==> src/rtl/irq_sched.sv <==
// 27-source interrupt scheduler: sticky pending capture, per-channel masking,
// fixed-priority arbitration (A > B > C, lowest channel first), ack/timeout handshake.
//
// state | meaning
// IDLE  | arbitrate among eligible pending bits; skip register cleared each cycle
// GRANT | grant presented to host, waiting for ack or timeout
module irq_sched #(
  parameter int NCH     = 9,
  parameter int CW      = 4,
  parameter int TIMEOUT = 15,
  parameter int TW      = 4
) (
  input  logic           clk,
  input  logic           rst,
  input  logic           en,
  input  logic [NCH-1:0] req_a,
  input  logic [NCH-1:0] req_b,
  input  logic [NCH-1:0] req_c,
  input  logic [NCH-1:0] mask,
  input  logic           ack,
  output logic           irq_valid,
  output logic [1:0]     irq_bus,
  output logic [CW-1:0]  irq_chan,
  output logic           pend_any,
  output logic           timeout_err
);

  localparam int NSRC = 3 * NCH;

  typedef enum logic {IDLE, GRANT} state_t;

  state_t            state, state_nxt;
  logic [NSRC-1:0]   pend, pend_nxt;
  logic [NSRC-1:0]   skip, skip_nxt;
  logic [NSRC-1:0]   gnt_oh, gnt_oh_nxt;
  logic [NSRC-1:0]   clr;
  logic [NSRC-1:0]   elig;
  logic [NSRC-1:0]   req_all;
  logic [NSRC-1:0]   mask_all;
  logic [TW-1:0]     cnt, cnt_nxt, cnt_inc;
  logic              timeout_hit;
  logic              win_found;
  logic [1:0]        win_bus;
  logic [CW-1:0]     win_chan;
  logic [NSRC-1:0]   win_oh;
  logic              valid_nxt;
  logic [1:0]        bus_nxt;
  logic [CW-1:0]     chan_nxt;
  logic              err_nxt;

  // Flattened source index: bus*NCH + chan, so ascending index is priority order.
  assign req_all  = {req_c, req_b, req_a};
  assign mask_all = {mask, mask, mask};
  assign elig     = pend & mask_all & ~skip;

  always_comb begin
    win_found = 1'b0;
    win_bus   = '0;
    win_chan  = '0;
    win_oh    = '0;
    for (int b = 0; b < 3; b++) begin
      for (int c = 0; c < NCH; c++) begin
        if (!win_found && elig[b*NCH+c]) begin
          win_found        = 1'b1;
          win_bus          = 2'(b);
          win_chan         = CW'(c);
          win_oh[b*NCH+c]  = 1'b1;
        end
      end
    end
  end

  // The counter after this cycle's increment equals the number of GRANT cycles
  // spent so far, so the grant is shown for exactly TIMEOUT cycles.
  assign cnt_inc     = cnt + 1'b1;
  assign timeout_hit = (cnt_inc == TW'(TIMEOUT));

  always_comb begin
    state_nxt  = state;
    clr        = '0;
    skip_nxt   = skip;
    cnt_nxt    = cnt;
    gnt_oh_nxt = gnt_oh;
    valid_nxt  = 1'b0;
    bus_nxt    = irq_bus;
    chan_nxt   = irq_chan;
    err_nxt    = 1'b0;
    case (state)
      IDLE: begin
        skip_nxt = '0;
        cnt_nxt  = '0;
        if (en && win_found) begin
          state_nxt  = GRANT;
          valid_nxt  = 1'b1;
          bus_nxt    = win_bus;
          chan_nxt   = win_chan;
          gnt_oh_nxt = win_oh;
        end
      end
      GRANT: begin
        valid_nxt = 1'b1;
        cnt_nxt   = cnt_inc;
        if (ack) begin
          clr       = gnt_oh;
          cnt_nxt   = '0;
          valid_nxt = 1'b0;
          state_nxt = IDLE;
        end else if (timeout_hit) begin
          err_nxt   = 1'b1;
          skip_nxt  = gnt_oh;
          cnt_nxt   = '0;
          valid_nxt = 1'b0;
          state_nxt = IDLE;
        end
      end
      default: state_nxt = IDLE;
    endcase
  end

  // Clear on ack wins over a same-cycle request on the granted bit.
  assign pend_nxt = (pend | req_all) & ~clr;

  always_ff @(posedge clk or posedge rst) begin
    if (rst) begin
      state       <= IDLE;
      pend        <= '0;
      skip        <= '0;
      gnt_oh      <= '0;
      cnt         <= '0;
      irq_valid   <= 1'b0;
      irq_bus     <= '0;
      irq_chan    <= '0;
      pend_any    <= 1'b0;
      timeout_err <= 1'b0;
    end else begin
      state       <= state_nxt;
      pend        <= pend_nxt;
      skip        <= skip_nxt;
      gnt_oh      <= gnt_oh_nxt;
      cnt         <= cnt_nxt;
      irq_valid   <= valid_nxt;
      irq_bus     <= bus_nxt;
      irq_chan    <= chan_nxt;
      pend_any    <= |pend_nxt;
      timeout_err <= err_nxt;
    end
  end

endmodule

==> config.mk <==
export PLATFORM = asap7
export DESIGN_NAME = irq_sched
export DESIGN_NICKNAME = d
export VERILOG_FILES = /design/src/rtl/irq_sched.sv
export SDC_FILE = /design/constraint.sdc
export NUM_CORES = 1
export LEC_CHECK = 0
export BUFFER_PORTS_ARGS = -buffer_cell BUFx2_ASAP7_75t_R
export CAP_MARGIN = 10
export CORE_MARGIN = 1.2
export CORE_UTILIZATION = 32
export CORNER = WC
export CTS_CLUSTER_SIZE = 12
export DETAILED_ROUTE_END_ITERATION = 8
export GPL_TIMING_DRIVEN = 1
export SYNTH_ARGS = -nofsm -noshare
export SYNTH_HDL_FRONTEND = slang
export SYNTH_SLANG_ARGS = --single-unit
export TNS_END_PERCENT = 10
==> constraint.sdc <==
# times in ps, capacitances in fF
create_clock -name clk -period 560 [get_ports clk]
set_input_delay 84 -clock clk [delete_from_list [all_inputs] [get_ports clk]]
set_output_delay 84 -clock clk [all_outputs]
set_load 2 [all_outputs]
==> results of run 1 <==
[flip-flops by register name (all words and copies together), names as in the netlist]
signal / cells
gnt_oh: 27
pend: 27
skip: 27
cnt: 4
irq_chan: 4
irq_bus: 2
pend_any: 1
state: 1
timeout_err: 1
[kinds of logic after synthesis]
family | after synthesis | synth area share [%]
xor gates and xnor gates | 2 | 0.4808
DFF | 94 | 53.41
buffers and inverters | 89 | 6.665
and+or+nand+nor | 116 | 16.32
AOI/OAI and AO/OA | 114 | 23.06
other | 1 | 0.06556
[area by class of cell]
type                    instances  area (sq um)
fillers                       949         122.3
flip-flops and latches         94         35.63
multi-input cells             232         26.59
repair buffers                 68         5.074
tie cells                      94         4.112
inverters                      74         3.310
well taps                     104         3.033
clock buffers                  14         1.648
[metrics by stage]
stage / area, sq um / instances / util [%]
after floorplan: 70.79 / 509 / -
after global placement: 77.76 / 666 / 38.56
after CTS: 79.40 / 680 / 39.37
final: 79.40 / 680 / 39.37
after detailed placement: 77.76 / 666 / 38.56
after global routing: 79.40 / 680 / 39.37
[power groups by stage]
stage / clock [mW] / combinational, mW / sequential (mW)
6_report: 0.0905 / 0.0666 / 0.136
3_5_place_dp: 0 / 0.0660 / 0.140
4_1_cts: 0.0916 / 0.0663 / 0.136
3_3_place_gp: 0 / 0.0661 / 0.139
5_1_grt: 0.0955 / 0.0700 / 0.137
2_1_floorplan: 0 / 0.0508 / 0.138
[layer usage]
metal / up-vias / GRT usage (%)
M1: 1701 / -
M2: 2866 / 18.10
M3: 334 / 13.39
M4: 36 / 2.292
M5: 0 / 1.660
M6: 0 / 0
M7: - / 0
[cell usage in the layout (no fill, tap or decap), types with 2 or more instances in the layout]
master       synthesis  layout
DFFASRHQNx1         94      94
TIEHIx1              1      94
INVx1               72      71
BUFx2               13      64
OA22x2              29      29
OAI22x1             27      27
OR3x1               24      24
AND3x1              23      23
OAI21x1             17      17
NAND2x1             13      13
OA21x2              12      12
OR4x1               11      11
AND2x2               9       9
AO33x2               9       9
NOR2x1               9       9
OR2x2                9       9
BUFx4                0       9
AO21x1               7       7
OR5x1                5       5
BUFx3                1       5
AND4x1               3       3
AOI22x1              3       3
INVx2                2       2
NOR3x1               2       2
AND4x2               2       2
OR5x2                2       2
AOI211x1             2       2
XOR2x2               2       2
BUFx10               0       2
[critical path, cell delays in order, from the launching register on]
cell	delay, ps
DFFASRHQNx1	113
AO33x2	81
OR4x2	79
BUFx2	53
OR3x1	53
OA211x2	63
NAND2x1	26
OA31x2	42
[worst paths after layout]
kind | to | start | cells after the start
min in group asynchronous | pend[13] | rst | 2
min reg2reg | skip[16] | skip[16] | 1
min | pend[12] | req_b[3] | 2
max reg2reg | irq_chan[0] | skip[3] | 7
max in group asynchronous | skip[5] | rst | 3
max | irq_chan[0] | skip[3] | 7
==> out/results.ini, run 1 <==
[outcome]
outcome=completed

[critical_path]
endpoint_kind=register
critPathRequiredTime_ps=629
cp_max_fo=8
critical_path_class=reg -> reg
ff2ff_setup_slack_ps=20
arrival_ps=609
startpoint_type=register

[timing]
fin_crit_ps=539.9
skew_ps=8.134
setup_ws_ps=20.06
fin_crit_sh_pct=96.42
tightest_slew_ps=248.7
whs_ps=17.22
slew_viol_final=0
final_hold_viol_count=0
relSlewSlack_pct=22.27
rsz0062_at_grt=no
clock.fmax_mhz=1852
finalSetupViolCount=0
fin_setup_tns_ps=0

[route]
ant_nets=0
routed_wirelength_um=1675
wl_m2_um=691
wl_m3_um=774
drt_pre_antenna_iters=4
m4WireLength_um=177
drc=0
wire_per_inst_um=2.463
vias=4937
vias_per_cell=7.260
top_layer=M5
dr.first_iter.drc_count=164

[synth]
synth_cell_types=40
netlist_instances=416
yosys_warnings=1
ys_seq_elements=94
synth.largest_area_cell=DFFASRHQNx1
ys_async_sr_fraction_pct=100.0
avgSynthCellArea_sq_um=0.1604
synth_most_common_cell=DFFASRHQNx1
netlist_area_sq_um=66.72
ys_seq_area_share_pct=53.41
ys.flop_type=DFFASRHQNx1
yosys-top-cells-area=DFFASRHQNx1 (53%), OA22x2 (6.3%), OAI22x1 (5.9%), INVx1 (4.7%), OR3x1 (3.1%)
yosys-top-cells-count=DFFASRHQNx1 (94), INVx1 (72), OA22x2 (29), OAI22x1 (27), OR3x1 (24)
yosysTopAreaCellShare_pct=53.41

[worst_hold_path]
hold_path.class=in -> reg

[floorplan]
core_area_sq_um=201.7
start_util_pct=33.08
die_height_um=16.84
die_width_um=16.84
rows=52
die-area_sq_um=283.6
io_pins=49

[power]
vdd_drop_max_mv=1.145
power.density_nw_per_um2=3696
power_mw=0.2934
seqPwrFrac_pct=46.5
switchingPower_mw=0.09764
sw_frac_of_total_pct=33.27
cellLeakagePower_nw=711.8
clkPwrFrac_pct=30.8
p_comb_share_pct=22.7
internal_power_mw=0.1951

[clocking]
cts_tree=built
cts_buffers=9
cts_setup_buffers=0
clock_tree.root_cell=BUFx4
cts_hold_buf=0
clk-insertion-delay-late_ps=98
clock_path_buffers=2
clk_pin_slew_worst_paths_ps=42
h-tree-depth=3
clock-sinks=94
cts.repair.resized=0

[global_routing]
grt_pass1_vias=4421
grt_max_degree=63
grt-ovfl-total=0
grt_first_pass_wirelength_um=2545
grt_usage_pct=7.218

[flow_run]
drv_cap=0

[place]
hpwl_um=1268
numPortBuffers=48
pre_cts_slack_ps=15.64
gp_congestion=0.6013

[finish]
synthToLayoutAreaGrowth_pct=19.01
final_nets=613
num_antenna_cells=0
drive_gt1_share_pct=28.82

No activity file was read; power rests on OpenSTA's default activity.
==> run 2: changes to the inputs <==
Clock period 560 ps to 625 ps, I/O delays scaled along.
==> run 2 against run 1 <==
Compared with the run above: design area decreased by 1.4%; highest routed layer unchanged; critical path depth unchanged; final cell count decreased by 1.9%; fmax decreased by 1.4%; setup slack improved by 57 ps; worst hold slack improved by 12 ps.
==> out/results.ini, run 2 (synthesis gave the netlist of run 1 again) <==
[outcome]
outcome=completed

[clocking]
clk-insertion-delay-late_ps=96  ; -2 ps
cts_setup_buffers=0  ; unchanged
cts_buffers=9  ; unchanged
cts.repair.resized=0  ; unchanged
clock_path_buffers=2  ; unchanged
cts_tree=built
clock-sinks=94  ; unchanged
cts_hold_buf=0  ; unchanged
h-tree-depth=3  ; unchanged
clock_tree.root_cell=BUFx4
clk_pin_slew_worst_paths_ps=39  ; -2 ps

[route]
drt_pre_antenna_iters=4  ; unchanged
ant_nets=0  ; unchanged
routed_wirelength_um=1640  ; -2.1%
wire_per_inst_um=2.459  ; -0.18%
vias_per_cell=7.196  ; -0.88%
vias=4800  ; -2.8%
dr.first_iter.drc_count=147  ; -10%
drc=0  ; unchanged

[place]
hpwl_um=1243  ; -1.9%
gp_congestion=0.5773  ; -4.0%
dpl_cell_area_sq_um=76.88  ; -1.1%
numPortBuffers=48  ; unchanged

[floorplan]
core_area_sq_um=201.7  ; unchanged
die_width_um=16.84  ; unchanged
start_util_pct=33.08  ; unchanged
io_pins=49  ; unchanged
die-area_sq_um=283.6  ; unchanged
rows=52  ; unchanged
die_height_um=16.84  ; unchanged

[global_routing]
grt-ovfl-total=0  ; unchanged
grt_max_degree=59  ; -6.3%
grt_usage_pct=7.091  ; -0.13 points
grt_first_pass_wirelength_um=2504  ; -1.6%
grt_pass1_vias=4363  ; -1.3%

[finish]
synthToLayoutAreaGrowth_pct=17.40
final_nets=601  ; -2.0%
top_regs=gnt_oh: 27 flops, pend: 27 flops, skip: 27 flops
layout_common_cells=DFFASRHQNx1 (94), TIEHIx1 (94), INVx1 (71)
num_antenna_cells=0  ; unchanged
fill_cells=967  ; +1.9%
final_area_sq_um=78.32  ; -1.4%
drive_gt1_share_pct=27.18  ; -1.6 points

[power]
sw_frac_of_total_pct=33.73  ; +0.46 points
cellLeakagePower_nw=692.3  ; -2.7%
power.density_nw_per_um2=3254  ; -12%
clkPwrFrac_pct=29.2  ; -1.6 points
power_mw=0.2549  ; -13%
p_comb_share_pct=22.9  ; +0.2 points
switchingPower_mw=0.08598  ; -12%
internal_power_mw=0.1682  ; -14%
seqPwrFrac_pct=47.9  ; +1.4 points
vdd_drop_max_mv=1.277  ; +12%

[timing]
finalSetupViolCount=0  ; unchanged
final_hold_viol_count=0  ; unchanged
fin_setup_tns_ps=0  ; unchanged
skew_ps=7.152  ; -0.9811 ps
clock.fmax_mhz=1826  ; -1.4%
fin_crit_sh_pct=87.63  ; -8.8 points
slew_viol_final=0  ; unchanged
tightest_slew_ps=257.9  ; +9.160 ps
rsz0062_at_grt=no
relSlewSlack_pct=19.41  ; -2.9 points
fin_crit_ps=547.7  ; +7.747 ps

[critical_path]
arrival_ps=617  ; +8 ps
critical_path_class=reg -> reg
critPathRequiredTime_ps=694  ; +65 ps
cp_max_fo=14  ; +6
endpoint_kind=register
startpoint_type=register

[flow_run]
drv_cap=0  ; unchanged

[worst_hold_path]
hold_path.class=in -> reg

[run 2: changes by cell type in the layout (fill, tap and decap cells not counted), sizes merged]
cell  before  now
BUF       82   68
INV       74   75
[run 2: worst max-delay path, cell delays in order (launching register included)]
cell and delay (ps):
DFFASRHQNx1 113, AO33x2 88, OR4x2 79, NOR2x1 30, AO31x2 73, BUFx3 67, AO21x1 35, OA21x2 32
[run 2: final cells by class]
cell class	instances	area [sq um]	area share, %
tie	94	4.112	5.249
clock buffer	12	1.371	1.750
timing repair buffer	56	4.199	5.361
sequential	94	35.63	45.50
clock inverter	1	0.07290	0.09308
tap	104	3.033	3.872
inverter	74	3.310	4.226
multi-input combinational	232	26.59	33.95
[run 2: worst paths after layout]
path | start | end | cells past startpoint | slack [ps]
worst min-delay path | req_a[5] | pend[5] | 2 | 29
worst max-delay path | skip[0] | gnt_oh[17] | 7 | 77
min in group asynchronous | rst | pend[13] | 2 | 33
max in group asynchronous | rst | gnt_oh[1] | 3 | 440
worst min register to register | skip[23] | skip[23] | 1 | 83
worst max register to register | skip[0] | gnt_oh[17] | 7 | 77
[run 2: metrics by stage]
stage | setup WS, ps | std cells | utilization [%] | hold slack [ps]
floorplan | 92.34 | 509 | - | 79.60
global placement | 68.46 | 654 | 38.12 | 81.50
detailed placement | 61.11 | 654 | 38.12 | 83.36
CTS | 78.29 | 667 | 38.84 | 26.38
global route | 60.40 | 667 | 38.84 | 21.76
finish | 77.32 | 667 | 38.84 | 28.97
[run 2: metal layers]
layer | wire [um] | track usage (%) | up-vias
M1 | - | - | 1676
M5 | 35 | 1.675 | 0
M2 | 645 | 17.52 | 2726
M4 | 199 | 2.554 | 34
M6 | 0 | 0 | 0
M7 | 0 | 0 | -
M3 | 760 | 13.10 | 364
[run 2: power by group through the flow]
stage                     sequential, mW  clock [mW]  combinational (mW)
after global placement             0.125           0              0.0578
after CTS                          0.122      0.0755              0.0583
final                              0.122      0.0744              0.0584
after floorplan                    0.124           0              0.0456
after detailed placement           0.125           0              0.0580
after global routing               0.123      0.0794              0.0614
==> run 3: changes to the inputs <==
Settings changed: BUFFER_PORTS_ARGS -buffer_cell BUFx2_ASAP7_75t_R to -buffer_cell BUFx4_ASAP7_75t_R.
==> run 3 against run 2 <==
Compared with the run above: non-clock buffer count stayed put; die area did not move; worst hold slack better by 3.8 ps; sequential cell count did not move.
==> out/results.ini, run 3 (synthesis gave the netlist of run 1 again) <==
[route]
drc=0  ; unchanged
routed_wirelength_um=1636  ; -0.24%
drt_pre_antenna_iters=4  ; unchanged
vias=4786  ; -0.29%
ant_nets=0  ; unchanged
vias_per_cell=7.154  ; -0.59%
dr.first_iter.drc_count=127  ; -14%
wire_per_inst_um=2.445  ; -0.54%

[place]
pre_cts_slack_ps=57.11  ; -4.000 ps
numPortBuffers=48  ; unchanged
gp_congestion=0.5715  ; -1.0%
hpwl_um=1240  ; -0.27%
dp.cells=654  ; unchanged

[critical_path]
critical_path_class=reg -> reg
arrival_ps=618  ; about the same
ff2ff_setup_slack_ps=78  ; about the same
r2r_start=skip[0]
endpoint_kind=register
path_buf_inv=1  ; unchanged
r2r_cells=6  ; -1
crit_chain=AO33x2, OR4x2, NOR2x1, AO31x2, BUFx3, OA31x2
critPathTopFamily=compound AO/OA/AOI/OAI gates
cp_max_fo=19  ; +5
critPathMaxStageDelay_ps=115  ; +2 ps
critPathRequiredTime_ps=695  ; about the same
reg2reg_to=irq_chan[0]
slowest_stage=DFFASRHQNx1
startpoint_type=register

[finish]
stdcell_count=669  ; +0.30%
layout_common_cells=DFFASRHQNx1 (94), TIEHIx1 (94), INVx1 (71)
top_regs=gnt_oh: 27 flops, pend: 27 flops, skip: 27 flops
synthToLayoutAreaGrowth_pct=19.86
drive_gt1_share_pct=27.43  ; +0.26 points
final_nets=601  ; unchanged
num_antenna_cells=0  ; unchanged

[floorplan]
io_pins=49  ; unchanged
rows=52  ; unchanged
die-area_sq_um=283.6  ; unchanged
core_area_sq_um=201.7  ; unchanged
die_height_um=16.84  ; unchanged
die_width_um=16.84  ; unchanged
start_util_pct=33.08  ; unchanged

[outcome]
outcome=completed

[timing]
fin_setup_tns_ps=0  ; unchanged
clock.fmax_mhz=1828  ; about the same
tightest_slew_ps=264.5  ; +6.578 ps
skew_ps=8.322  ; +1.170 ps
fin_crit_ps=547.2  ; -0.4950 ps
relSlewSlack_pct=17.35  ; -2.1 points
final_hold_viol_count=0  ; unchanged
rsz0062_at_grt=no
slew_viol_final=0  ; unchanged
setup_ws_ps=77.81  ; +0.4950 ps
fin_crit_sh_pct=87.55  ; about the same
finalSetupViolCount=0  ; unchanged

[global_routing]
grt-ovfl-total=0  ; unchanged
grt_pass1_vias=4256  ; -2.5%
grt_max_degree=51  ; -14%
grt_usage_pct=7.072  ; -0.019 points
grt_first_pass_wirelength_um=2471  ; -1.3%

[power]
internal_power_mw=0.1774  ; +5.5%
seqPwrFrac_pct=46.2  ; -1.7 points
vdd_drop_max_mv=1.093  ; -14%
power.density_nw_per_um2=3311  ; +1.7%
clkPwrFrac_pct=30.6  ; +1.4 points
sw_frac_of_total_pct=32.72  ; -1.0 points
switchingPower_mw=0.08663  ; +0.75%
p_comb_share_pct=23.3  ; +0.4 points
cellLeakagePower_nw=733.3  ; +5.9%

[clocking]
h-tree-depth=3  ; unchanged
cts_buffers=9  ; unchanged
clock-sinks=94  ; unchanged
cts_setup_buffers=0  ; unchanged
cts_hold_buf=0  ; unchanged
cts.repair.resized=0  ; unchanged
clock_tree.root_cell=BUFx4
clk-insertion-delay-late_ps=97  ; about the same
clk_pin_slew_worst_paths_ps=41  ; about the same
clock_path_buffers=2  ; unchanged
cts_tree=built

[flow_run]
drv_cap=0  ; unchanged

[worst_hold_path]
hold_path.class=in -> async

[run 3: worst max-delay path by stage]
stage                  from          end  slack [ps]  cells past startpoint
global placement    mask[1]  irq_chan[0]          63                      8
floorplan               rst       cnt[0]          92                      1
detailed placement  mask[1]  irq_chan[0]          57                      8
finish              skip[0]  irq_chan[0]          78                      6
global route        pend[4]  irq_chan[0]          63                      7
CTS                 pend[0]  irq_chan[0]          81                      8
[run 3: final cells by class]
type,instances,area (sq um)
Timing Repair Buffer,56,5.599
Tie cell,94,4.112
Inverter,74,3.310
Tap cell,104,3.033
Fill cell,987,121.7
Multi-Input combinational cell,232,26.59
Sequential cell,94,35.63
Clock buffer,15,1.691
[run 3: stage by stage]
step / area, sq um / hold WS (ps) / utilization, % / power (mW)
after global routing: 79.97 / 32.94 / 39.65 / 0.2729
after detailed placement: 78.28 / 82.93 / 38.82 / 0.1865
final: 79.97 / 32.82 / 39.65 / 0.2648
after global placement: 78.28 / 82.00 / 38.82 / 0.1861
after CTS: 79.97 / 37.10 / 39.65 / 0.2656
after floorplan: 70.79 / 79.60 / - / 0.1693
[run 3: power by group through the flow]
stage	logic [mW]	clock network, mW	registers [mW]
floorplan	0.0456	0	0.124
global placement	0.0610	0	0.125
detailed placement	0.0613	0	0.125
CTS	0.0615	0.0819	0.122
global route	0.0648	0.0854	0.123
finish	0.0616	0.0809	0.122
[run 3: per-layer routing]
metal | up-vias | wire (um) | GRT usage [%]
M1 | 1678 | - | -
M4 | 33 | 172 | 1.878
M2 | 2782 | 679 | 18.43
M5 | 0 | 35 | 1.847
M3 | 293 | 748 | 12.65
M7 | - | 0 | 0
M6 | 0 | 0 | 0
